$ cat src/rtl/aes_pkg.sv
// Shared AES helpers: GF(2^8) constant multipliers, the 128-bit state type
// and the round-tail FSM encoding.
package aes_pkg;

    localparam logic [7:0]  AES_POLY  = 8'h1B;
    localparam int unsigned AES_BITS  = 128;
    localparam int unsigned COL_BITS  = 32;
    localparam int unsigned NUM_COLS  = 4;

    typedef logic [AES_BITS-1:0] aes_state_t;

    typedef enum logic [1:0] {
        ST_IDLE = 2'd0,
        ST_BUSY = 2'd1,
        ST_DONE = 2'd2
    } tail_state_t;

    // Multiply by x modulo the AES polynomial
    function automatic logic [7:0] xtime(input logic [7:0] a);
        return {a[6:0], 1'b0} ^ (a[7] ? AES_POLY : 8'h00);
    endfunction

    function automatic logic [7:0] gf_mul9(input logic [7:0] a);
        logic [7:0] x2, x4, x8;
        x2 = xtime(a);
        x4 = xtime(x2);
        x8 = xtime(x4);
        return x8 ^ a;
    endfunction

    function automatic logic [7:0] gf_mulB(input logic [7:0] a);
        logic [7:0] x2, x4, x8;
        x2 = xtime(a);
        x4 = xtime(x2);
        x8 = xtime(x4);
        return x8 ^ x2 ^ a;
    endfunction

    function automatic logic [7:0] gf_mulD(input logic [7:0] a);
        logic [7:0] x2, x4, x8;
        x2 = xtime(a);
        x4 = xtime(x2);
        x8 = xtime(x4);
        return x8 ^ x4 ^ a;
    endfunction

    function automatic logic [7:0] gf_mulE(input logic [7:0] a);
        logic [7:0] x2, x4, x8;
        x2 = xtime(a);
        x4 = xtime(x2);
        x8 = xtime(x4);
        return x8 ^ x4 ^ x2;
    endfunction

endpackage

$ cat src/rtl/inv_mix_column.sv
// Combinational InvMixColumns for a single column; byte r of the column is
// i_col[8r+7:8r].
module inv_mix_column
    import aes_pkg::*;
(
    input  logic [COL_BITS-1:0] i_col,
    output logic [COL_BITS-1:0] o_col
);

    logic [7:0] w_a0, w_a1, w_a2, w_a3;

    assign w_a0 = i_col[7:0];
    assign w_a1 = i_col[15:8];
    assign w_a2 = i_col[23:16];
    assign w_a3 = i_col[31:24];

    assign o_col[7:0]   = gf_mulE(w_a0) ^ gf_mulB(w_a1) ^ gf_mulD(w_a2) ^ gf_mul9(w_a3);
    assign o_col[15:8]  = gf_mul9(w_a0) ^ gf_mulE(w_a1) ^ gf_mulB(w_a2) ^ gf_mulD(w_a3);
    assign o_col[23:16] = gf_mulD(w_a0) ^ gf_mul9(w_a1) ^ gf_mulE(w_a2) ^ gf_mulB(w_a3);
    assign o_col[31:24] = gf_mulB(w_a0) ^ gf_mulD(w_a1) ^ gf_mul9(w_a2) ^ gf_mulE(w_a3);

endmodule

$ cat src/rtl/inv_round_tail.sv
// AES decryption round tail: AddRoundKey on accept, then InvMixColumns
// applied COLS_PER_CYCLE columns per cycle (bypassed for the final round).
module inv_round_tail
    import aes_pkg::*;
#(
    parameter int unsigned COLS_PER_CYCLE = 1
) (
    input  logic                clk,
    input  logic                rst,
    input  logic                in_valid,
    output logic                in_ready,
    input  logic [AES_BITS-1:0] instate,
    input  logic [AES_BITS-1:0] round_key,
    input  logic                skip_mix,
    output logic                out_valid,
    input  logic                out_ready,
    output logic [AES_BITS-1:0] outstate
);

    // Column index of the last group, and the per-cycle counter step (4 wraps to 0)
    localparam logic [1:0] LAST_COL = 2'(NUM_COLS - COLS_PER_CYCLE);
    localparam logic [1:0] COL_STEP = 2'(COLS_PER_CYCLE);

    tail_state_t   r_state;
    aes_state_t    r_st;
    logic [1:0]    r_col;

    logic [1:0]          w_sel    [COLS_PER_CYCLE];
    logic [COL_BITS-1:0] w_col_in [COLS_PER_CYCLE];
    logic [COL_BITS-1:0] w_col_out[COLS_PER_CYCLE];

    // Column mux: pick the group starting at r_col out of the state register
    always_comb begin
        for (int g = 0; g < int'(COLS_PER_CYCLE); g++) begin
            w_sel[g]    = r_col + 2'(g);
            w_col_in[g] = r_st[{w_sel[g], 5'd0} +: COL_BITS];
        end
    end

    for (genvar g = 0; g < int'(COLS_PER_CYCLE); g++) begin : g_imc
        inv_mix_column u_imc (
            .i_col (w_col_in[g]),
            .o_col (w_col_out[g])
        );
    end

    always_ff @(posedge clk) begin
        if (rst) begin
            r_state <= ST_IDLE;
            r_st    <= '0;
            r_col   <= 2'd0;
        end else begin
            case (r_state)
                ST_IDLE: begin
                    if (in_valid) begin
                        r_st    <= instate ^ round_key;
                        r_col   <= 2'd0;
                        r_state <= skip_mix ? ST_DONE : ST_BUSY;
                    end
                end
                ST_BUSY: begin
                    // Column demux: write the transformed group back in place
                    for (int g = 0; g < int'(COLS_PER_CYCLE); g++) begin
                        r_st[{w_sel[g], 5'd0} +: COL_BITS] <= w_col_out[g];
                    end
                    r_col <= r_col + COL_STEP;
                    if (r_col == LAST_COL) begin
                        r_state <= ST_DONE;
                    end
                end
                ST_DONE: begin
                    if (out_ready) begin
                        r_state <= ST_IDLE;
                    end
                end
                default: begin
                    r_state <= ST_IDLE;
                end
            endcase
        end
    end

    assign in_ready  = (r_state == ST_IDLE);
    assign out_valid = (r_state == ST_DONE);
    assign outstate  = r_st;

endmodule

$ cat config.mk
export PLATFORM = asap7
export DESIGN_NAME = inv_round_tail
export DESIGN_NICKNAME = d
export VERILOG_FILES = /design/src/rtl/aes_pkg.sv /design/src/rtl/inv_mix_column.sv /design/src/rtl/inv_round_tail.sv
export SDC_FILE = /design/constraint.sdc
export NUM_CORES = 1
export LEC_CHECK = 0
export BUFFER_PORTS_ARGS = -buffer_cell BUFx2_ASAP7_75t_R
export CAP_MARGIN = 20
export CORE_MARGIN = 2
export CORE_UTILIZATION = 50
export CORNER = WC
export CTS_CLUSTER_DIAMETER = 30
export CTS_CLUSTER_SIZE = 16
export DETAILED_ROUTE_END_ITERATION = 8
export PLACE_DENSITY = 0.76
export SLEW_MARGIN = 10
export SYNTH_ARGS = -nofsm -noshare
export SYNTH_HDL_FRONTEND = slang
export SYNTH_SLANG_ARGS = --single-unit
$ cat constraint.sdc
# times in ps, capacitances in fF
create_clock -name clk -period 671 [get_ports clk]
set_input_delay 33.55 -clock clk [delete_from_list [all_inputs] [get_ports clk]]
set_output_delay 33.55 -clock clk [all_outputs]
set_load 0.5 [all_outputs]
$ cat asap7_excerpts/config.mk
# Excerpt of asap7/config.mk
# The design's config.mk overrides what is set with ?=.
export DONT_USE_CELLS          = *x1p*_ASAP7* *xp*_ASAP7*
export DONT_USE_CELLS          += SDF* ICG*
export IO_PLACER_H             ?= M4
export IO_PLACER_V             ?= M5
export MIN_ROUTING_LAYER       ?= M2
export MIN_CLK_ROUTING_LAYER   ?= M4
export MAX_ROUTING_LAYER       ?= M7
$ cat asap7_excerpts/tech.lef
# Excerpt of asap7/lef/asap7_tech_1x_201209.lef
LAYER M2
  TYPE ROUTING ;
  DIRECTION HORIZONTAL ;
  WIDTH 0.018 ;
  PITCH 0.045 0.036 ;
END M2
LAYER M3
  TYPE ROUTING ;
  DIRECTION VERTICAL ;
  PITCH 0.036 ;
  WIDTH 0.018 ;
END M3
LAYER M4
  TYPE ROUTING ;
  DIRECTION HORIZONTAL ;
  PITCH 0.048 ;
  WIDTH 0.024 ;
END M4
LAYER M5
  TYPE ROUTING ;
  DIRECTION VERTICAL ;
  PITCH 0.048 ;
  WIDTH 0.024 ;
END M5
LAYER M6
  TYPE ROUTING ;
  DIRECTION HORIZONTAL ;
  PITCH 0.064 ;
  WIDTH 0.032 ;
END M6
LAYER M7
  TYPE ROUTING ;
  DIRECTION VERTICAL ;
  PITCH 0.064 ;
  WIDTH 0.032 ;
  TYPE ROUTING ;
  DIRECTION VERTICAL ;
END M7
# Excerpt of asap7/lef/asap7sc7p5t_28_R_1x_220121a.lef
SITE asap7sc7p5t
  CLASS CORE ;
  SIZE 0.054 BY 0.270 ;
END asap7sc7p5t
$ cat asap7_excerpts/setRC.tcl
# Excerpt of asap7/setRC.tcl
# kohm/um and fF/um, for estimates until the routed wires are extracted.
set_layer_rc -layer M2 -resistance 4.62311E-02 -capacitance 1.84542E-01
set_layer_rc -layer M3 -resistance 3.63251E-02 -capacitance 1.53955E-01
set_layer_rc -layer M4 -resistance 2.03083E-02 -capacitance 1.89434E-01
set_layer_rc -layer M5 -resistance 1.93005E-02 -capacitance 1.71593E-01
set_layer_rc -layer M6 -resistance 1.18619E-02 -capacitance 1.76146E-01
set_layer_rc -layer M7 -resistance 1.25311E-02 -capacitance 1.47030E-01
set_wire_rc -signal -resistance 3.23151E-02 -capacitance 1.73323E-01
set_wire_rc -clock -resistance 5.13971E-02 -capacitance 1.44549E-01
$ cat asap7_excerpts/cells.lib
/* Parts of the Liberty data used for synthesis and timing (excerpt, values as in the source).
   Cells: for some kinds of gate, the type with the most total area after synthesis of run 1. It
   also covers part of the worst setup path after layout of run 1. Some of that path's arcs have
   their delay table, with only the index points near the path's slews and loads. Where several
   tables fit an arc's edges, the slowest sets its delay; tables that set no delay on this path are
   left out. The other tables are samples, cut to their first index points. All files have the units
   and conditions of the first. Everything else is left out. */
/* asap7/lib/NLDM/asap7sc7p5t_AO_RVT_SS_nldm_211120.lib.gz */
library (asap7sc7p5t_AO_RVT_SS_nldm_211120) {
  delay_model : table_lookup;
  capacitive_load_unit (1,ff);
  leakage_power_unit : "1pW";
  time_unit : "1ps";
  voltage_unit : "1V";
  nom_temperature : 100;
  nom_voltage : 0.63;
  operating_conditions (PVT_0P63V_100C) {
    process : 1;
    temperature : 100;
    voltage : 0.63;
  }
  lu_table_template (delay_template_7x7_x1) {
    variable_1 : input_net_transition;
    variable_2 : total_output_net_capacitance;
  }
  cell (AO211x2_ASAP7_75t_R) {
    area : 0.23328;
    pin (Y) {
      direction : output;
      function : "(A1 * A2) + (B) + (C)";
      timing () {
        related_pin : "B";
        timing_sense : positive_unate;
        timing_type : combinational;
        when : "(A1 * !A2 * !C)";
        cell_fall (delay_template_7x7_x1) {
          index_1 ("10, 20, 40");
          index_2 ("1.44, 2.88, 5.76");
          values ( \
            "37.1013, 42.3927, 51.0607", \
            "39.3848, 44.6761, 53.3469", \
            "43.812, 49.0911, 57.7385" \
          );
        }
      }
    }
    pin (A1) {
      direction : input;
      capacitance : 0.843544;
      rise_capacitance : 0.834482;
      fall_capacitance : 0.843544;
    }
    pin (A2) {
      direction : input;
      capacitance : 0.793978;
      rise_capacitance : 0.789468;
      fall_capacitance : 0.793978;
    }
    pin (B) {
      direction : input;
      capacitance : 0.768002;
      rise_capacitance : 0.759513;
      fall_capacitance : 0.768002;
    }
    pin (C) {
      direction : input;
      capacitance : 0.807729;
      rise_capacitance : 0.807729;
      fall_capacitance : 0.805662;
    }
  }
}
/* asap7/lib/NLDM/asap7sc7p5t_INVBUF_RVT_SS_nldm_220122.lib.gz */
library (asap7sc7p5t_INVBUF_RVT_SS_nldm_211120) {
  lu_table_template (delay_template_7x7_x1) {
    variable_1 : input_net_transition;
    variable_2 : total_output_net_capacitance;
  }
  cell (BUFx12f_ASAP7_75t_R) {
    area : 0.26244;
    pin (Y) {
      direction : output;
      function : "A";
      timing () {
        related_pin : "A";
        timing_sense : positive_unate;
        timing_type : combinational;
        cell_fall (delay_template_7x7_x1) {
          index_1 ("10, 20, 40, 80");
          index_2 ("5.76, 11.52, 23.04");
          values ( \
            "25.4986, 28.969, 34.8363", \
            "29.0593, 32.5401, 38.3437", \
            "35.9052, 39.4659, 45.3064", \
            "45.8674, 49.6192, 55.7432" \
          );
        }
      }
    }
    pin (A) {
      direction : input;
      capacitance : 2.17579;
      rise_capacitance : 2.17579;
      fall_capacitance : 2.17482;
    }
  }
}
/* asap7/lib/NLDM/asap7sc7p5t_OA_RVT_SS_nldm_211120.lib.gz */
library (asap7sc7p5t_OA_RVT_SS_nldm_211120) {
  lu_table_template (delay_template_7x7_x1) {
    variable_1 : input_net_transition;
    variable_2 : total_output_net_capacitance;
  }
  cell (OA211x2_ASAP7_75t_R) {
    area : 0.11664;
    pin (Y) {
      direction : output;
      function : "(A1 * B * C) + (A2 * B * C)";
      timing () {
        related_pin : "C";
        timing_sense : positive_unate;
        timing_type : combinational;
        when : "(A1 * A2 * B)";
        cell_fall (delay_template_7x7_x1) {
          index_1 ("20, 40");
          index_2 ("1.44, 2.88, 5.76");
          values ( \
            "60.2558, 66.5479, 76.3532", \
            "67.6786, 73.9354, 83.786" \
          );
        }
      }
    }
    pin (A1) {
      direction : input;
      capacitance : 0.452518;
      rise_capacitance : 0.450054;
      fall_capacitance : 0.452518;
    }
    pin (A2) {
      direction : input;
      capacitance : 0.481403;
      rise_capacitance : 0.481403;
      fall_capacitance : 0.480953;
    }
    pin (B) {
      direction : input;
      capacitance : 0.364942;
      rise_capacitance : 0.364942;
      fall_capacitance : 0.359935;
    }
    pin (C) {
      direction : input;
      capacitance : 0.375156;
      rise_capacitance : 0.375156;
      fall_capacitance : 0.368269;
    }
  }
  cell (OAI22x1_ASAP7_75t_R) {
    area : 0.1458;
    leakage_power () {
      value : 2409.13;
    }
    pin (Y) {
      direction : output;
      function : "(!A1 * !A2) + (!B1 * !B2)";
    }
    pin (A1) {
      direction : input;
      capacitance : 0.986373;
      rise_capacitance : 0.978498;
      fall_capacitance : 0.986373;
    }
    pin (A2) {
      direction : input;
      capacitance : 1.12479;
      rise_capacitance : 1.12479;
      fall_capacitance : 1.12278;
    }
    pin (B1) {
      direction : input;
      capacitance : 0.900174;
      rise_capacitance : 0.900174;
      fall_capacitance : 0.897666;
    }
    pin (B2) {
      direction : input;
      capacitance : 1.03847;
      rise_capacitance : 1.03847;
      fall_capacitance : 1.02743;
    }
  }
}
/* asap7/lib/NLDM/asap7sc7p5t_SEQ_RVT_SS_nldm_220123.lib */
library (asap7sc7p5t_SEQ_RVT_SS_nldm_220123) {
  lu_table_template (delay_template_7x7) {
    variable_1 : input_net_transition;
    variable_2 : total_output_net_capacitance;
  }
  power_lut_template (passive_power_template_7x1) {
    variable_1 : input_transition_time;
  }
  cell (DFFHQNx1_ASAP7_75t_R) {
    area : 0.2916;
    leakage_power () {
      value : 3148.24;
    }
    pin (QN) {
      direction : output;
      function : "IQN";
    }
    pin (CLK) {
      direction : input;
      capacitance : 0.446638;
      rise_capacitance : 0.446567;
      fall_capacitance : 0.446638;
      internal_power () {
        when : "(!D * !QN)";
        fall_power (passive_power_template_7x1) {
          index_1 ("5, 10");
          values ( \
            "0.451302, 0.449199" \
          );
        }
      }
    }
    pin (D) {
      direction : input;
      capacitance : 0.524726;
      rise_capacitance : 0.524726;
      fall_capacitance : 0.518657;
    }
    ff (IQN,IQNN) {
      clocked_on : "CLK";
      next_state : "!D";
    }
  }
  cell (DFFHQNx3_ASAP7_75t_R) {
    area : 0.32076;
    pin (QN) {
      direction : output;
      function : "IQN";
      timing () {
        related_pin : "CLK";
        timing_sense : non_unate;
        timing_type : rising_edge;
        cell_fall (delay_template_7x7) {
          index_1 ("20, 40, 80");
          index_2 ("1.44, 2.88");
          values ( \
            "106.925, 114.678", \
            "113.859, 121.628", \
            "124.55, 132.312" \
          );
        }
      }
    }
    pin (CLK) {
      direction : input;
      capacitance : 0.447474;
      rise_capacitance : 0.447474;
      fall_capacitance : 0.446853;
    }
    pin (D) {
      direction : input;
      capacitance : 0.52504;
      rise_capacitance : 0.52504;
      fall_capacitance : 0.518945;
    }
    ff (IQN,IQNN) {
      clocked_on : "CLK";
      next_state : "!D";
    }
  }
}
/* asap7/lib/NLDM/asap7sc7p5t_SIMPLE_RVT_SS_nldm_211120.lib.gz */
library (asap7sc7p5t_SIMPLE_RVT_SS_nldm_211120) {
  lu_table_template (delay_template_7x7_x1) {
    variable_1 : input_net_transition;
    variable_2 : total_output_net_capacitance;
  }
  power_lut_template (power_template_7x7_x1) {
    variable_1 : input_transition_time;
    variable_2 : total_output_net_capacitance;
  }
  cell (AND2x2_ASAP7_75t_R) {
    area : 0.08748;
    leakage_power () {
      value : 2258.46;
    }
    pin (Y) {
      direction : output;
      function : "(A * B)";
    }
    pin (A) {
      direction : input;
      capacitance : 0.447496;
      rise_capacitance : 0.447496;
      fall_capacitance : 0.437154;
    }
    pin (B) {
      direction : input;
      capacitance : 0.490388;
      rise_capacitance : 0.489888;
      fall_capacitance : 0.490388;
    }
  }
  cell (AND2x4_ASAP7_75t_R) {
    area : 0.1458;
    pin (Y) {
      direction : output;
      function : "(A * B)";
      timing () {
        related_pin : "A";
        timing_sense : positive_unate;
        timing_type : combinational;
        cell_fall (delay_template_7x7_x1) {
          index_1 ("20, 40, 80");
          index_2 ("2.88, 5.76, 11.52");
          values ( \
            "33.8165, 38.4801, 46.4199", \
            "41.166, 45.7894, 53.7064", \
            "52.9337, 57.8123, 65.9665" \
          );
        }
      }
    }
    pin (A) {
      direction : input;
      capacitance : 0.952813;
      rise_capacitance : 0.952813;
      fall_capacitance : 0.933266;
    }
    pin (B) {
      direction : input;
      capacitance : 0.914873;
      rise_capacitance : 0.914334;
      fall_capacitance : 0.914873;
    }
  }
  cell (XNOR2x2_ASAP7_75t_R) {
    area : 0.16038;
    leakage_power () {
      value : 3279.96;
    }
    pin (Y) {
      direction : output;
      function : "(A * B) + (!A * !B)";
      internal_power () {
        related_pin : "B";
        when : "!A";
        rise_power (power_template_7x7_x1) {
          index_1 ("5, 10");
          index_2 ("1.44, 2.88");
          values ( \
            "0.379542, 0.384957", \
            "0.376069, 0.38137" \
          );
        }
      }
    }
    pin (A) {
      direction : input;
      capacitance : 0.902191;
      rise_capacitance : 0.901377;
      fall_capacitance : 0.902191;
    }
    pin (B) {
      direction : input;
      capacitance : 0.858791;
      rise_capacitance : 0.858791;
      fall_capacitance : 0.773648;
    }
  }
}
# --- After elaboration in Yosys (flattened, before gate mapping) ---
# Index checks and enable logic that the tools add are counted.
totals:
  elab_cells: 89
  regBits: 132
  in_bits: 261
  out_inout_bits: 130
classes:
  shifts: 3
  bitwise_logic: 49
  eq_ne: 6
  mux: 22
  addsub: 2
  reduce_logical: 4
ops:
  columns: ["op", "n"]
  rows:
  - ["bitwise XOR 8 bit", 48]
  - ["case mux 128 bit (2 select lines)", 1]
  - ["bitwise mux 128 bit", 1]
  - ["two-way mux 128 bit", 1]
  - ["variable shift 32 x 9 -> 128 bit (first input constant)", 1]
  - ["variable part select 128 x 8 -> 32 bit", 1]
  - ["variable part select 32 x 9 -> 128 bit", 1]
  - ["bitwise XOR 128 bit", 1]
  - ["two-way mux 5 bit", 12]
  - ["two-way mux 2 bit", 5]
  - ["negation 7 -> 9 bit", 1]
  - ["case mux 2 bit (3 select lines)", 1]
  - ["equality test 2 bit (second input constant)", 2]
  - ["!= test 2 bit (second input constant)", 2]
  - ["case mux 2 bit (2 select lines)", 1]
  - ["AND reduction 3 bit", 1]
  - ["adder 2 x 1 -> 2 bit (second input constant)", 1]
  - ["equality test 2 x 1 -> 1 bit (second input constant)", 1]
  - ["logical NOT 2 bit", 1]
  - ["!= test 2 x 1 -> 1 bit (second input constant)", 1]
  - ["AND reduction 2 bit", 1]
  - ["nonzero test 2 bit", 1]

# --- Logic depth before layout (Yosys ltp) ---
# Gate-level depths: netlist of run 1.
logic_depth:
  depth_word: 15
  depth_mapped: 14
  mapped_depth_nobuf: 10

# --- Modules after synthesis ---
# Synthesis of run 1 repeated with hierarchy kept, for this count alone.
hier_totals:
  hier_cells: 1352
  hier_area_um2: 174.873
by_module_without_submodules:
  columns: ["module", "n_inst", "seq_area_each_um2", "cells_per_inst", "area_per_inst_um2"]
  rows:
  - ["inv_round_tail", 1, 38.491, 1131, 138.831]
  - ["inv_mix_column", 1, 0.000, 221, 36.042]

# --- Least setup slack after synthesis of run 1 ---
# No wires, ideal clock.
synth_path:
  path_kind: "reg2reg"
  start: "reg r_col[0]"
  end: "reg r_st[30] (netlist: outstate[30])"
  n_path_buf: 3
  t_arrival_ps: 619.5
  setup_ps: 30.0
  synth_period_minus_slack_ps: 649.5
  path_stages_with_launch: 13
  slack_ps: 21.5
  required_time_ps: 641.0
  cell_sequence: "DFFHQNx1 > BUFx6f > BUFx12f > BUFx6f > OA211x2 > NOR2x1 > XNOR2x2 > XOR2x2 > XNOR2x2 > XNOR2x2 > XNOR2x2 > OA21x2 > NOR2x1"
synth_via:
  elab_chain_cells: 13
  word_cells_on_any_way: 66
  classes_between: "1 x add/sub; 3 x shift; 14 x mux; 48 x bitwise"
synth_lines:
  columns: ["item", "line", "rtl"]
  rows:
  - ["start, declared", "inv_round_tail.sv:26", "logic [1:0] r_col;"]
  - ["start signal, assigned", "inv_round_tail.sv:66", "r_col <= r_col + COL_STEP;"]
  - ["variable part select 128 x 8 -> 32 bit", "inv_round_tail.sv:36", "w_col_in[g] = r_st[{w_sel[g], 5'd0} +: COL_BITS];"]
  - ["bitwise XOR 8 bit / two-way mux 5 bit (equally long branches) (2 in a row)", "aes_pkg.sv:20", "return {a[6:0], 1'b0} ^ (a[7] ? AES_POLY : 8'h00);"]
  - ["two-way mux 5 bit / bitwise XOR 8 bit (equally long branches)", "aes_pkg.sv:20", null]
  - ["bitwise XOR 8 bit", "aes_pkg.sv:20", null]
  - ["bitwise XOR 8 bit, on equally long branches", "aes_pkg.sv:44, aes_pkg.sv:52, aes_pkg.sv:36", null]
  - ["bitwise XOR 8 bit, on equally long branches", "aes_pkg.sv:52, aes_pkg.sv:36, aes_pkg.sv:44", null]
  - ["bitwise XOR 8 bit, on equally long branches (3 in a row)", null, null]
  - ["variable part select 32 x 9 -> 128 bit", "inv_round_tail.sv:64", "r_st[{w_sel[g], 5'd0} +: COL_BITS] <= w_col_out[g];"]
  - ["bitwise mux 128 bit (*)", "inv_round_tail.sv:64", null]
  - ["case mux 128 bit (2 select lines) (*)", "inv_round_tail.sv:53", "case (r_state)"]
  - ["end signal, assigned", "inv_round_tail.sv:56", "r_st <= instate ^ round_key;"]
  - ["end signal, assigned by index", "inv_round_tail.sv:64", null]
  - ["end, declared", "inv_round_tail.sv:25", "aes_state_t r_st;"]
# Mark *: on every way between the ends. The rest lies on a longest branch, timed or not.
# A chain may end at the register's enable or synchronous reset.

# --- Worst setup path after layout of run 1 ---
layout_path:
  start: "reg r_col[0]"
  end: "reg r_st[11] (netlist: outstate[11])"
# The elaborated chain is that of the path after synthesis.

# --- The excerpt's cells in the synthesized netlist of run 1 ---
synth_cell_usage:
  columns: ["cell_type", "n", "total_area_um2"]
  rows:
  - ["XNOR2x2", 283, 45.388]
  - ["DFFHQNx1", 132, 38.491]
  - ["OAI22x1", 112, 16.330]
  - ["AND2x2", 135, 11.810]
  - ["AO211x2", 28, 6.532]
  - ["OA211x2", 56, 6.532]
  - ["BUFx12f", 3, 0.787]
  - ["other types (27)", 618, 55.142]
  - ["total", 1367, 181.011]

# --- Worst setup path after layout of run 1, arc by arc ---
# With extracted wires. A load is pins plus wire; the timer also models wire resistance, so a delay can differ from the table's value at that load.
layout_launch:
  path_kind: "reg2reg"
  launch_clk_at_ps: 126.8
layout_path_arcs:
  columns: ["cell_type", "pins", "edge_in_out", "input_wire_delay_ps", "input_transition_ps", "fanout", "load_cap_fF", "cell_delay_ps"]
  rows:
  - ["DFFHQNx3", "CLK to QN", "rise to fall", 0.0, 25.5, 1, 2.22, 113.0]
  - ["BUFx12f", "A to Y", "fall to fall", 0.2, 48.5, 8, 14.87, 42.9]
  - ["BUFx12f", "A to Y", "fall to fall", 0.7, 22.7, 17, 14.43, 31.2]
  - ["AND2x4", "A to Y", "fall to fall", 8.4, 35.0, 2, 1.90, 37.7]
  - ["AO211x2", "B to Y", "fall to fall", 0.3, 14.0, 3, 2.09, 40.3]
  - ["OA211x2", "C to Y", "fall to fall", 0.3, 21.3, 2, 1.48, 60.8]
  - ["OR3x1", "A to Y", "fall to fall", 0.2, 24.2, 3, 3.40, 61.4]
  - ["AO21x1", "A2 to Y", "fall to fall", 0.6, 46.6, 3, 2.49, 50.0]
  - ["OA211x2", "B to Y", "fall to fall", 0.3, 33.5, 1, 1.01, 60.4]
  - ["AO211x2", "C to Y", "fall to fall", 0.1, 21.8, 4, 4.19, 47.4]
  - ["AO21x2", "A1 to Y", "fall to fall", 1.0, 32.3, 4, 2.93, 50.3]
  - ["AO21x1", "A2 to Y", "fall to fall", 0.5, 25.6, 1, 1.11, 36.7]
  - ["AOI21x1", "A1 to Y", "fall to rise", 0.1, 19.3, 1, 0.77, 18.3]
layout_capture:
  t_arrival_ps: 789.8
  required_time_ps: 765.6
  slack_ps: -24.2

==> summary.md, run 1 <==
The minimum clock period works out to 695 ps. 0 antenna diodes ended up in the layout. The synthesis-to-finish area growth is 33.3%, and the actual transition at the worst max-transition pin is 255 ps.

During placement, the flow inserted port buffers numbering 390. By startpoint and endpoint, the worst setup path is classified as reg2reg. The worst slack at placement came out at -35.4 ps. The tools report the fmax as 1440 MHz. The congestion estimate from routability-driven global placement came to 0.636.

The power per standard cell area came out at 10100 nW/um^2. The worst reg2reg path startpoint was r_col[0]. For the antenna violation net count after detailed routing, the log shows 0.

The routed design has 5800 microns of wire. The post-route fraction of the period consumed by the critical path was 1.04; the global router's overall resource usage was 0.127. For the final database, setup skew stands at 11.4 ps. The run gives 132 as the CTS sink count. For this run, the leading register cell type out of synthesis is DFFHQNx1_ASAP7_75t_R. The half-perimeter wire length after placement is 4580 microns. Dividing the detail-routed wire length by the instance count gives 2.66 microns. The logs give 1929 for the number of cells after detailed placement and 101 for the final setup violation count. The via density per instance is 7.22, and the worst slew slack as a fraction of its limit is 0.202. The synthesized design spends more area on one cell type than any other, namely XNOR2x2_ASAP7_75t_R. The checks that failed: setup timing.

The endpoint kind of the worst setup timing path is a flop. In the final layout, the multi-input gates occupy 131 sq um. Data on the critical path is required at its endpoint by 766 ps. For the via count of the first global-routing pass, the log shows 14800. The setup check on the worst reg-to-reg path leaves a slack of -24 ps.

The run gives 0 as the final count of hold timing violations. The average instance area after synthesis was 0.132 sq um. Most repeated cell in the gate-level netlist after synthesis: XNOR2x2_ASAP7_75t_R. For this run, the number of standard cells in the final layout without fillers is 2176. The logs give 0.213 for the register area share after synthesis and 530 sq um for the overall die area.

The cell area that synthesis handed to floorplanning was 181 sq um. Measured along the x axis, the die boundary spans 23.0 microns. The count of warnings emitted by yosys was 1; the net total in the final layout was 2286.

The initial standard-cell utilization of the core is 0.513. The number of detailed-routing iterations run before antenna repair was 4. TritonCTS built the clock tree. The run finished, with violations left.

By area the synthesized netlist is led by XNOR2x2_ASAP7_75t_R (25%), DFFHQNx1_ASAP7_75t_R (21%), OAI22x1_ASAP7_75t_R (9.0%). The floorplan step set the die height to 23.0 microns. The first-pass GRT wire length was 8460 microns; the maximum level of the CTS H-tree was 4.

Class of the tightest hold or removal check: in2reg. The core region is 353 sq um. The tools report the deepest clock path buffer count as 2. The number of pins exceeding their max-slew limit in the final report was 0; the clock transition at the register clock pins on the worst setup and hold paths after CTS was 25 ps. Entering global routing, the biggest net connects 65 pins. The run gives 1628 as the net count after synthesis.

In this run, distinct cell masters in the synthesized netlist total 34. Counting the buffers created by CTS gives 17. For the final setup slack of the worst path, the log shows -24.2 ps. In the synthesized netlist, the number of instances is 1367.

Counting instances in the post-synthesis netlist gives the leading cell types as XNOR2x2_ASAP7_75t_R (283), INVx1_ASAP7_75t_R (138), AND2x2_ASAP7_75t_R (135). The beginning of the critical path was r_col[0]. Global routing finished with a remaining overflow of 0.

The logs give 15700 for the total via count in the routed design and 69 for the number of cell rows. The layout has 1770 filler cells. The share of flip-flops with an asynchronous set or reset was 0. The tools report the startpoint of the worst hold path as instate[126].

The tools report the setup total negative slack as -1302 ps. The register area came out at 38.5 sq um. The root buffer cell is BUFx4_ASAP7_75t_R.

Area share of the largest cell type after synthesis: 0.251. The critical-path maximum fanout was 17; the number of top-level pins was 391. The clock insertion delay at the later pin of the skew report was 129 ps. The type of element launching the critical path is a flop. In the routed design, unresolved DRC markers number 0. IR analysis of the VDD net gives a maximum drop of 6.79 mV.

The fraction of final layout cells with drive strength greater than 1 works out to 0.670. The synthesized design contains 132 register bits. Setup repair after global routing could not meet its margin everywhere. STA puts the critical path data arrival time at 790 ps.

The number of violations of the max-capacitance limit is 0, and the leakage component of the power is 3080 nW. In this run, the number of DRC markers left after iteration 0 of detailed routing was 295.
[per-stage QoR]
step           cell area (sq um)   util  hold WS, ps  power (mW)
2_1_floorplan                181      -         48.7        1.78
3_3_place_gp                 217  0.613         79.3        2.14
3_5_place_dp                 217  0.613         81.0        2.15
4_1_cts                      237  0.670      0.00210        2.40
5_1_grt                      241  0.684        -1.19        2.50
6_report                     241  0.684         1.71        2.43
[worst paths after layout]
check | to | cells after the start
worst min-delay path | outstate[126] | 5
worst max-delay path | outstate[11] | 12
worst min register to register | outstate[51] | 2
worst max register to register | outstate[11] | 12
[critical path: stages, from the launching register on]
cell and delay (ps):
DFFHQNx3_ASAP7_75t_R 113, BUFx12f_ASAP7_75t_R 43, BUFx12f_ASAP7_75t_R 31, AND2x4_ASAP7_75t_R 38, AO211x2_ASAP7_75t_R 40, OA211x2_ASAP7_75t_R 61
OR3x1_ASAP7_75t_R 61, AO21x1_ASAP7_75t_R 50, OA211x2_ASAP7_75t_R 60, AO211x2_ASAP7_75t_R 47, AO21x2_ASAP7_75t_R 50, AO21x1_ASAP7_75t_R 37
AOI21x1_ASAP7_75t_R 18
[state kept, by name, summed over array words and instances (netlist names)]
name      flops
outstate    128
r_col         2
r_state       2
[layout make-up]
cell class,instances,share of cell area
Clock buffer,18,0.0158
Clock inverter,14,0.0126
Inverter,140,0.0260
Multi-Input combinational cell,1015,0.541
Sequential cell,132,0.160
Tap cell,138,0.0167
Timing Repair Buffer,719,0.228
[power breakdown]
| part | switching (mW) | internal, mW | total, mW |
|---|---|---|---|
| clock network | 0.0952 | 0.106 | 0.202 |
| registers | 0.0326 | 0.235 | 0.268 |
| logic | 0.922 | 1.03 | 1.96 |
| total | 1.05 | 1.38 | 2.43 |
[cell families (layout without fill, tap and decap cells)]
| family | after synthesis | count (layout) | share of synthesized area |
|---|---|---|---|
| simple gates | 290 | 290 | 0.144 |
| buf+inv | 220 | 891 | 0.0727 |
| xor+xnor | 318 | 318 | 0.283 |
| flops | 132 | 132 | 0.213 |
| compound gates | 407 | 407 | 0.288 |
[cell usage in the layout, fill, tap and decap left out, drive strengths merged]
| master | count |
|---|---|
| BUF | 737 |
| XNOR2 | 293 |
| INV | 147 |
| AND2 | 135 |
| DFFHQN | 132 |
| OAI22 | 112 |
| AO21 | 110 |
| OA211 | 56 |
| NAND2 | 54 |
| NOR2 | 40 |
| OA21 | 34 |
| AND3 | 31 |
| AO211 | 28 |
| XOR2 | 25 |
| OA22 | 24 |
| AOI211 | 15 |
| AOI21 | 15 |
| OR3 | 12 |
| AO221 | 10 |
| OR2 | 7 |
| CKINVDC | 7 |
| NOR3 | 4 |
| OR4 | 3 |
| AND4 | 2 |
| OAI21 | 2 |
| NAND3 | 2 |
| AO32 | 1 |
[timing repair]
action / in CTS / in global routing
resized for setup: 34 / 8
pin swaps: 37 / 18
setup buffers: 7 / 1
endpoints found under the hold margin: 65 / 39
setup endpoints to repair: 117 / 121
hold buffers: 144 / 62
gates cloned: 1 / 0
[metal layers]
metal	track usage	wire [microns]
M7	0	0
M6	0	1
M5	0.0405	323
M4	0.0595	818
M3	0.262	2770
M2	0.255	1890
No activity file was read; power rests on OpenSTA's default activity.
==> run 2, diff against run 1 <==
--- a/config.mk
+++ b/config.mk
@@ -8,13 +8,15 @@
 export BUFFER_PORTS_ARGS = -buffer_cell BUFx2_ASAP7_75t_R
 export CAP_MARGIN = 20
 export CORE_MARGIN = 2
-export CORE_UTILIZATION = 50
+export CORE_UTILIZATION = 49
 export CORNER = WC
 export CTS_CLUSTER_DIAMETER = 30
 export CTS_CLUSTER_SIZE = 16
 export DETAILED_ROUTE_END_ITERATION = 8
-export PLACE_DENSITY = 0.76
+export PLACE_DENSITY = 0.75
 export SLEW_MARGIN = 10
 export SYNTH_ARGS = -nofsm -noshare
 export SYNTH_HDL_FRONTEND = slang
+export SYNTH_HIERARCHICAL = 1
+export SYNTH_MINIMUM_KEEP_SIZE = 0
 export SYNTH_SLANG_ARGS = --single-unit
==> constraint.sdc (replaced) <==
# times in ps, capacitances in fF
create_clock -name clk -period 671 [get_ports clk]
set_input_delay 100.65 -clock clk [delete_from_list [all_inputs] [get_ports clk]]
set_output_delay 100.65 -clock clk [all_outputs]
set_load 0.5 [all_outputs]
==> run 2 against run 1 <==
The run still ends with setup timing unresolved. Cell count shrank 14%. Core utilization shrank 8.1 points. Clock skew grew 0.13 ps. Critical path type unchanged.
==> summary.md, run 2 <==
Via density per instance: 7.60 (was 7.22). For the number of top-level pins, the log shows 391 (unchanged). The post-synthesis cell count came out at 1352 (was 1367). For the first-pass GRT wire length, the log shows 7730 microns (was 8460 microns). TritonCTS built the clock tree. The share of flip-flops with an asynchronous set or reset was 0 (unchanged).

Most used standard cells in the synthesized netlist: XNOR2x2_ASAP7_75t_R (145), XOR2x2_ASAP7_75t_R (141), INVx1_ASAP7_75t_R (133) (was XNOR2x2_ASAP7_75t_R (283), INVx1_ASAP7_75t_R (138), AND2x2_ASAP7_75t_R (135)). The run gives 2500 nW (was 3080 nW) as the leakage component of the power. The worst slew slack as a fraction of its limit is 0.289 (was 0.202). Failing checks: setup timing (unchanged). The final count of hold timing violations was 0 (unchanged). The iteration-0 DRC count of the detailed router was 396 (was 295). The worst slack at placement was -52.8 ps (was -35.4 ps). Final clock skew: 11.6 ps (was 11.4 ps).

The number of I/O port buffers was 390 (unchanged). The final setup slack of the worst path was -58.7 ps (was -24.2 ps); the adder-cell share of the synthesized area was 0 (unchanged). The number of flip-flops and latches in the synthesized netlist is 132 (unchanged).

Number of flip-flops under the largest register name: 128 (unchanged). The average detailed-routed wire length per instance was 2.86 microns (was 2.66 microns); the switching share of power was 0.393 (was 0.432). The tools report the worst-case hold slack as 23.1 ps (was 1.71 ps). Setup repair after global routing could not meet its margin everywhere. The tools report the fmax as 1370 MHz (was 1440 MHz). The tools report the placeable core area as 350 sq um (was 353 sq um).

The CTS sink count is 132 (unchanged), and the initial standard-cell utilization of the core is 0.500 (was 0.513). The number of violations of the max-capacitance limit is 0 (unchanged), and the largest stage delay on the critical path is 127 ps (was 113 ps). The logs give 129 ps (about the same) for the clock insertion delay at the later pin of the skew report and 175 sq um (was 181 sq um) for the cell area after synthesis.

Leading register cell type out of synthesis: DFFHQNx1_ASAP7_75t_R (unchanged). The average instance area after synthesis works out to 0.129 sq um (was 0.132 sq um). The run finished, with violations left. The power per standard cell area was 7200 nW/um^2 (was 10100 nW/um^2).

The area share of the largest cell type after synthesis was 0.220 (was 0.251); the xor-xnor portion of the synthesized cell area was 0.316 (was 0.283). The run gives 0.118 (was 0.127) as the global router's overall resource usage. The class of the tightest hold or removal check is in2reg (unchanged). The combinational cell fraction of total power was 0.687 (was 0.806). The cell with the biggest individual delay on the critical path is DFFHQNx3_ASAP7_75t_R (unchanged). The number of distinct library cells after synthesis was 27 (was 34); the total net switching power was 0.596 mW (was 1.05 mW).

Commonest cells after routing, fill and taps aside: BUFx2_ASAP7_75t_R (469), XNOR2x2_ASAP7_75t_R (145), XOR2x2_ASAP7_75t_R (141) (was BUFx2_ASAP7_75t_R (669), XNOR2x2_ASAP7_75t_R (283), INVx1_ASAP7_75t_R (137)). Clock group share of total power: 0.155 (was 0.083). The floorplan die width came out at 22.9 microns (was 23.0 microns). The total via count in the routed design came out at 14200 (was 15700).

The logs give 0 (unchanged) for the number of pins exceeding their max-slew limit in the final report and 0.595 (was 0.636) for the routability congestion estimate. The fraction of final layout cells with drive strength greater than 1 was 0.561 (was 0.670). Net total in the final layout: 1980 (was 2286). The actual transition at the worst max-transition pin came out at 228 ps (was 255 ps). The maximum level of the CTS H-tree is 4 (unchanged). For the via count of the first global-routing pass, the log shows 12800 (was 14800). The type of the setup path with the least slack is reg2reg (unchanged). The logs give 5350 microns (was 5800 microns) for the routed wire length and 17 (unchanged) for the total clock buffers created by CTS.

The compound-gate portion of the synthesized area works out to 0.202 (was 0.288). The peak supply drop is 4.44 mV (was 6.79 mV). The logs give 4320 microns (was 4580 microns) for the half-perimeter wire length after placement and 0.158 (was 0.110) for the sequential share of power. Commonest non-fill, non-tap cell in the layout: BUFx2_ASAP7_75t_R (unchanged). Clock transition at the register clock pins on the worst setup and hold paths after CTS: 25 ps (about the same). The total power of the final layout came out at 1.52 mW (was 2.43 mW). For the final setup violation count, the log shows 124 (was 101). The synthesis-to-finish area growth is 20.6% (was 33.3%).

The root buffer cell was BUFx4_ASAP7_75t_R (unchanged). The minimum clock period was 730 ps (was 695 ps). The worst path arrival time is 843 ps (was 790 ps), and the overall die area is 524 sq um (was 530 sq um).

The count of warnings emitted by yosys is 33 (was 1). The final cell count without fillers was 1870 (was 2176); the post-route fraction of the period consumed by the critical path was 1.09 (was 1.04). The number of cell rows was 69 (unchanged); the required time of the critical path was 785 ps (was 766 ps). The type of element launching the critical path is a flop (unchanged). The total DRC errors in the routed layout was 0 (unchanged). Critical-path cell list: BUFx12f > BUFx12f > NAND2x1 > OA211x2 > AO21x1 > XNOR2x2 > XNOR2x2 > XNOR2x2 > XNOR2x1 > XNOR2x1 > XNOR2x1 > AO32x1 > OA211x2 (was BUFx12f > BUFx12f > AND2x4 > AO211x2 > OA211x2 > OR3x1 > AO21x1 > OA211x2 > AO211x2 > AO21x2 > AO21x1 > AOI21x1). The count of buffer and inverter cells on the critical path was 2 (unchanged). For the number of detailed-routing iterations run before antenna repair, the log shows 4 (unchanged).

The critical-path maximum fanout works out to 21 (was 17). Synth area leaders: DFFHQNx1_ASAP7_75t_R (22%), XNOR2x2_ASAP7_75t_R (13%), XOR2x2_ASAP7_75t_R (13%) (was XNOR2x2_ASAP7_75t_R (25%), DFFHQNx1_ASAP7_75t_R (21%), OAI22x1_ASAP7_75t_R (9.0%)). The tools report the register area share after synthesis as 0.220 (was 0.213). The logs give 1613 (was 1628) for the net count after synthesis and 2 (unchanged) for the deepest clock path buffer count.

The tools report the endpoint kind of the worst setup timing path as a flop (unchanged). The layout filler cell count is 1859 (was 1770), and the internal power is 0.919 mW (was 1.38 mW). The post-synthesis share of cell area spent on and, or, nand and nor gates was 0.139 (was 0.144).

The overflow left after global routing came out at 0 (unchanged). The die height was 22.9 microns (was 23.0 microns). The run gives 0 (unchanged) as the antenna violation net count after detailed routing. The run gives 1834 (was 1929) as the number of cells after detailed placement. Most repeated cell in the gate-level netlist after synthesis: XNOR2x2_ASAP7_75t_R (unchanged).

The combinational family with the most area after synthesis was XOR/XNOR gates (was compound AO/OA/AOI/OAI gates). The final antenna diode count was 0 (unchanged). The cell type with the largest total area after synthesis is DFFHQNx1_ASAP7_75t_R (was XNOR2x2_ASAP7_75t_R). The gate family responsible for the most delay along the worst path was XOR/XNOR gates (was compound AO/OA/AOI/OAI gates).

The run gives 75 (was 65) as the largest net degree at the start of global routing.
## run 2: cell count changes in the layout (fill, tap and decap cells not counted), moves of 30 or more
| cell | change |
|---|---|
| BUFx2_ASAP7_75t_R | -200 |
| XNOR2x1_ASAP7_75t_R | +44 |
| AO32x1_ASAP7_75t_R | +31 |
| AO221x1_ASAP7_75t_R | +54 |
| AO21x1_ASAP7_75t_R | -59 |
| OAI22x1_ASAP7_75t_R | -112 |
| AO22x1_ASAP7_75t_R | +32 |
| NAND2x1_ASAP7_75t_R | +77 |
| AND3x1_ASAP7_75t_R | +37 |
| OA211x2_ASAP7_75t_R | +41 |
| XNOR2x2_ASAP7_75t_R | -138 |
| OA21x2_ASAP7_75t_R | -30 |
| AND2x2_ASAP7_75t_R | -122 |
| XOR2x2_ASAP7_75t_R | +116 |
## run 2: final timing paths
check | depth (start not counted) | endpoint | slack (ps) | from
hold reg to reg | 2 | outstate[7] | 98 | outstate[7]
hold / removal | 3 | r_state[1] | 23 | rst
setup / recovery | 13 | outstate[52] | -59 | r_col[1]
setup reg to reg | 13 | outstate[52] | -59 | r_col[1]
## run 2: through the flow
stage / instance area, sq um / setup TNS, ps / utilization
2_1_floorplan: 176 / -893 / -
3_3_place_gp: 203 / -2680 / 0.579
3_5_place_dp: 203 / -3422 / 0.579
4_1_cts: 210 / -3829 / 0.601
5_1_grt: 211 / -5823 / 0.603
6_report: 211 / -4038 / 0.603
## run 2: worst min-delay path, delay by kind of cell
| family | cells | cell delay (ps) |
|---|---|---|
| buffers and inverters | 2 | 55 |
| AOI/OAI and AO/OA | 1 | 16 |
## run 2: logic make-up (layout without fill, tap and decap cells)
group	Yosys count	count (layout)
buffers and inverters	304	684
AOI/OAI and AO/OA	299	299
xor gates and xnor gates	340	340
and+or+nand+nor	277	277
DFF	132	132
## run 2: routing by layer
layer	vias to the layer above	wire length, microns	track usage	part of all wire
M7	-	0	0	0
M6	0	0	0	0
M5	0	307	0.0431	0.057
M4	259	795	0.0543	0.15
M3	1313	2450	0.231	0.46
M2	7494	1800	0.251	0.34
M1	5142	-	-	-
## run 2: power by group through the flow
stage / clock network (mW) / registers (mW) / logic, mW
floorplan: 0 / 0.241 / 0.814
global placement: 0 / 0.245 / 1.03
detailed placement: 0 / 0.245 / 1.03
CTS: 0.235 / 0.239 / 1.04
global route: 0.242 / 0.241 / 1.08
finish: 0.235 / 0.239 / 1.04
## run 2: timing repair
action	in CTS	in global routing
resized for setup	18	18
setup endpoints to repair	128	128
pin swaps	3	10
hold buffers	1	0
setup buffers	3	0
hold endpoints to repair	2	0
## run 2: cell type report
type | count | area [sq um] | share of cell area
timing repair buffer | 518 | 40.5 | 0.192
inverter | 134 | 5.98 | 0.0283
clock inverter | 5 | 0.437 | 0.00207
sequential | 132 | 38.5 | 0.183
tap | 138 | 4.02 | 0.0191
clock buffer | 27 | 6.08 | 0.0288
multi-input combinational | 916 | 115 | 0.547
==> run 3, diff against run 2 <==
--- a/config.mk
+++ b/config.mk
@@ -5,16 +5,17 @@
 export SDC_FILE = /design/constraint.sdc
 export NUM_CORES = 1
 export LEC_CHECK = 0
+export ABC_AREA = 1
 export BUFFER_PORTS_ARGS = -buffer_cell BUFx2_ASAP7_75t_R
 export CAP_MARGIN = 20
 export CORE_MARGIN = 2
-export CORE_UTILIZATION = 49
+export CORE_UTILIZATION = 51
 export CORNER = WC
 export CTS_CLUSTER_DIAMETER = 30
 export CTS_CLUSTER_SIZE = 16
 export DETAILED_ROUTE_END_ITERATION = 8
-export PLACE_DENSITY = 0.75
-export SLEW_MARGIN = 10
+export PLACE_DENSITY = 0.77
+export SLEW_MARGIN = 20
 export SYNTH_ARGS = -nofsm -noshare
 export SYNTH_HDL_FRONTEND = slang
 export SYNTH_HIERARCHICAL = 1
==> run 3 against run 2 <==
The run still ends with setup timing unresolved. Critical path depth grew 4. Global-route usage grew 0.66 points. Setup slack lost 22 ps. Combinational power grew 52%. Critical endpoint is now outstate[100]. Clock-buffer cell count shrank 1. Synthesized area grew 15%. Cell area grew 21%. Maximum frequency shrank 3.0%.
==> summary.md, run 3 <==
The run finished, with violations left. Failing checks: setup timing (unchanged). Half-perimeter wire length after placement: 4980 microns (was 4320 microns). For the overall die area, the log shows 570 sq um (was 524 sq um). The logs give 0.256 (was 0.251) for the global-route M2 utilization and 0.125 (was 0.118) for the global router's overall resource usage. Number of I/O port buffers: 390 (unchanged). The net count after synthesis was 1862 (was 1613); the average instance area after synthesis was 0.126 sq um (was 0.129 sq um).

The net total in the final layout is 2400 (was 1980). The clock transition at the register clock pins on the worst setup and hold paths after CTS is 23 ps (was 25 ps). The final cell count without fillers is 2298 (was 1870).

The number of cell rows was 73 (was 69). The required time of the critical path was 791 ps (was 785 ps). The area share of the largest cell type after synthesis was 0.260 (was 0.220). The commonest non-fill, non-tap cell in the layout was BUFx2_ASAP7_75t_R (unchanged). The run gives 2010 microns (was 1800 microns) as the routed length on M2.

The logs give 391 sq um (was 350 sq um) for the placeable core area and 2.05 mW (was 1.52 mW) for the total power of the final layout. The tools report the antenna violation net count after detailed routing as 0 (unchanged). For the clock insertion delay at the later pin of the skew report, the log shows 130 ps (was 129 ps). The worst-case hold slack was 30.7 ps (was 23.1 ps); the number of distinct library cells after synthesis was 25 (was 27). The number of flip-flops and latches in the synthesized netlist is 132 (unchanged). The class of the tightest hold or removal check was in2reg (unchanged). The tools report the endpoint kind of the worst setup timing path as a flop (unchanged).

Synth area leaders: XOR2x2_ASAP7_75t_R (26%), DFFHQNx1_ASAP7_75t_R (19%), OAI21x1_ASAP7_75t_R (8.2%) (was DFFHQNx1_ASAP7_75t_R (22%), XNOR2x2_ASAP7_75t_R (13%), XOR2x2_ASAP7_75t_R (13%)). The CTS sink count is 132 (unchanged). The most repeated cell in the gate-level netlist after synthesis is XOR2x2_ASAP7_75t_R (was XNOR2x2_ASAP7_75t_R).

Actual transition at the worst max-transition pin: 260 ps (was 228 ps). The type of the setup path with the least slack was reg2reg (unchanged). The final antenna diode count was 0 (unchanged); the die height was 23.9 microns (was 22.9 microns).

The logs give 919 microns (was 795 microns) for the routed wire length on M4 and 0 (unchanged) for the number of pins exceeding their max-slew limit in the final report. The total clock buffers created by CTS is 17 (unchanged). The tools report the total via count in the routed design as 16400 (was 14200). The number of violations of the max-capacitance limit was 0 (unchanged).

The via count of the first global-routing pass is 15100 (was 12800), and the number of detailed-routing iterations run before antenna repair is 4 (unchanged). The deepest clock path buffer count is 2 (unchanged), and the sequential share of power is 0.121 (was 0.158). Commonest cells after routing, fill and taps aside: BUFx2_ASAP7_75t_R (541), XOR2x2_ASAP7_75t_R (327), INVx1_ASAP7_75t_R (211) (was BUFx2_ASAP7_75t_R (469), XNOR2x2_ASAP7_75t_R (145), XOR2x2_ASAP7_75t_R (141)). The instance area after placement was 243 sq um (was 203 sq um); the iteration-0 DRC count of the detailed router was 233 (was 396). The combinational cell fraction of total power was 0.769 (was 0.687). The routed wire length came out at 6070 microns (was 5350 microns).

The layer with the highest usage was M2 (unchanged). The run gives 0.645 (was 0.595) as the routability congestion estimate. Setup repair after global routing could not meet its margin everywhere.

The worst slack at placement is -82.7 ps (was -52.8 ps), and the number of top-level pins is 391 (unchanged). The total DRC errors in the routed layout is 0 (unchanged), and the layout filler cell count is 1912 (was 1859). The power per standard cell area was 8020 nW/um^2 (was 7200 nW/um^2); the M4 capacity usage during global routing was 0.0639 (was 0.0543).

The run gives 0 (unchanged) as the final count of hold timing violations. The floorplan die width is 23.9 microns (was 22.9 microns), and the number of cells after detailed placement is 2226 (was 1834). The run gives 0 (unchanged) as the overflow left after global routing. Most used standard cells in the synthesized netlist: XOR2x2_ASAP7_75t_R (327), INVx1_ASAP7_75t_R (255), OAI21x1_ASAP7_75t_R (142) (was XNOR2x2_ASAP7_75t_R (145), XOR2x2_ASAP7_75t_R (141), INVx1_ASAP7_75t_R (133)).

The setup total negative slack was -7508 ps (was -4038 ps); the count of warnings emitted by yosys was 33 (unchanged). The internal power is 1.24 mW (was 0.919 mW). TritonCTS built the clock tree.

The final setup violation count came out at 128 (was 124). The run gives 0.191 (was 0.220) as the register area share after synthesis. The initial standard-cell utilization of the core is 0.516 (was 0.500), and the maximum level of the CTS H-tree is 4 (unchanged). Post-route cell area: 256 sq um (was 211 sq um). The global-route track usage on M3 is 0.254 (was 0.231).

The synthesis-to-finish area growth was 26.9% (was 20.6%). The fmax was 1330 MHz (was 1370 MHz); the final setup slack of the worst path was -81.0 ps (was -58.7 ps). The share of flip-flops with an asynchronous set or reset was 0 (unchanged). The post-synthesis cell count came out at 1601 (was 1352). For the worst slew slack as a fraction of its limit, the log shows 0.186 (was 0.289). The cell type with the largest total area after synthesis is XOR2x2_ASAP7_75t_R (was DFFHQNx1_ASAP7_75t_R). The tools report the cell area after synthesis as 201 sq um (was 175 sq um). The average detailed-routed wire length per instance is 2.64 microns (was 2.86 microns), and the leakage component of the power is 2990 nW (was 2500 nW). The number of flip-flops under the largest register name came out at 128 (unchanged).

The peak supply drop is 4.89 mV (was 4.44 mV), and the minimum clock period is 752 ps (was 730 ps). Type of element launching the critical path: a flop (unchanged). The fraction of final layout cells with drive strength greater than 1 was 0.509 (was 0.561).

The leading register cell type out of synthesis is DFFHQNx1_ASAP7_75t_R (unchanged). The clock group share of total power is 0.110 (was 0.155). The via density per instance is 7.12 (was 7.60), and the final clock skew is 9.18 ps (was 11.6 ps). Critical-path maximum fanout: 6 (was 21). The root buffer cell is BUFx4_ASAP7_75t_R (unchanged). The tools report the worst path arrival time as 872 ps (was 843 ps). The first-pass GRT wire length came out at 8770 microns (was 7730 microns).

The run gives 0.809 mW (was 0.596 mW) as the total net switching power. The logs give 66 (was 75) for the largest net degree at the start of global routing and 2890 microns (was 2450 microns) for the total M3 wirelength after detailed routing. The post-route fraction of the period consumed by the critical path works out to 1.12 (was 1.09). The switching share of power was 0.395 (was 0.393); the core occupancy in the finished layout was 0.654 (was 0.603).
run 3: cell types whose count changed after synthesis, moves of 92 or more:
cell | previous run | this run
XOR2x2_ASAP7_75t_R | 141 | 327
OAI21x1_ASAP7_75t_R | 0 | 142
AOI21x1_ASAP7_75t_R | 2 | 139
INVx1_ASAP7_75t_R | 133 | 255
XNOR2x2_ASAP7_75t_R | 145 | 23
AOI22x1_ASAP7_75t_R | 0 | 97
OA211x2_ASAP7_75t_R | 97 | 1
NOR2x1_ASAP7_75t_R | 35 | 127
run 3: power groups by stage:
stage / Combinational, mW / Clock [mW] / Sequential [mW]
6_report: 1.58 / 0.226 / 0.248
5_1_grt: 1.63 / 0.231 / 0.250
4_1_cts: 1.56 / 0.225 / 0.248
3_5_place_dp: 1.53 / 0 / 0.255
3_3_place_gp: 1.52 / 0 / 0.254
2_1_floorplan: 1.25 / 0 / 0.252
run 3: cell type report:
class	count	area, sq um	area share
Timing Repair Buffer	613	49.5	0.194
Tap cell	146	4.26	0.0167
Clock buffer	26	5.73	0.0224
Multi-Input combinational cell	1119	145	0.568
Inverter	256	12.0	0.0469
Clock inverter	6	0.510	0.00200
Sequential cell	132	38.5	0.151
run 3: worst paths after layout:
check	from	to	slack [ps]	cells past startpoint
setup reg to reg	r_col[1]	outstate[100]	-81	17
setup / recovery	r_col[1]	outstate[100]	-81	17
hold / removal	rst	r_col[1]	31	3
hold reg to reg	outstate[3]	outstate[3]	101	3
run 3: worst max-delay path, cell delays in order, from the launching register on:
cell and delay, ps:
DFFHQNx1_ASAP7_75t_R 96, BUFx3_ASAP7_75t_R 45, NAND2x2_ASAP7_75t_R 24, INVx4_ASAP7_75t_R 26, BUFx12f_ASAP7_75t_R 34, AO22x2_ASAP7_75t_R 40
OR2x2_ASAP7_75t_R 44, XOR2x2_ASAP7_75t_R 71, XOR2x1_ASAP7_75t_R 44, XOR2x2_ASAP7_75t_R 60, XOR2x2_ASAP7_75t_R 65, INVx2_ASAP7_75t_R 14
OAI21x1_ASAP7_75t_R 12, NAND2x1_ASAP7_75t_R 22, NAND3x1_ASAP7_75t_R 44, NOR2x1_ASAP7_75t_R 36, NOR3x1_ASAP7_75t_R 30, NOR2x1_ASAP7_75t_R 24
run 3: layer usage:
metal | up-vias | part of all wire
M4 | 209 | 0.15
M3 | 1159 | 0.48
M1 | 6184 | -
M2 | 8812 | 0.33
M6 | 0 | 0
M5 | 2 | 0.041
M7 | - | 0
run 3: logic make-up after synthesis:
family,share of synthesized area
DFF,0.191
xor gates and xnor gates,0.280
and+or+nand+nor,0.168
AOI/OAI and AO/OA,0.268
buffers and inverters,0.0930
run 3: what timing repair did:
action / CTS / global route
hold buffers: 1 / 0
endpoints found under the hold margin: 2 / 0
setup endpoints to repair: 128 / 128
cloned: 5 / 1
pin swaps: 22 / 12
setup buffers: 15 / 14
resized for setup: 40 / 18
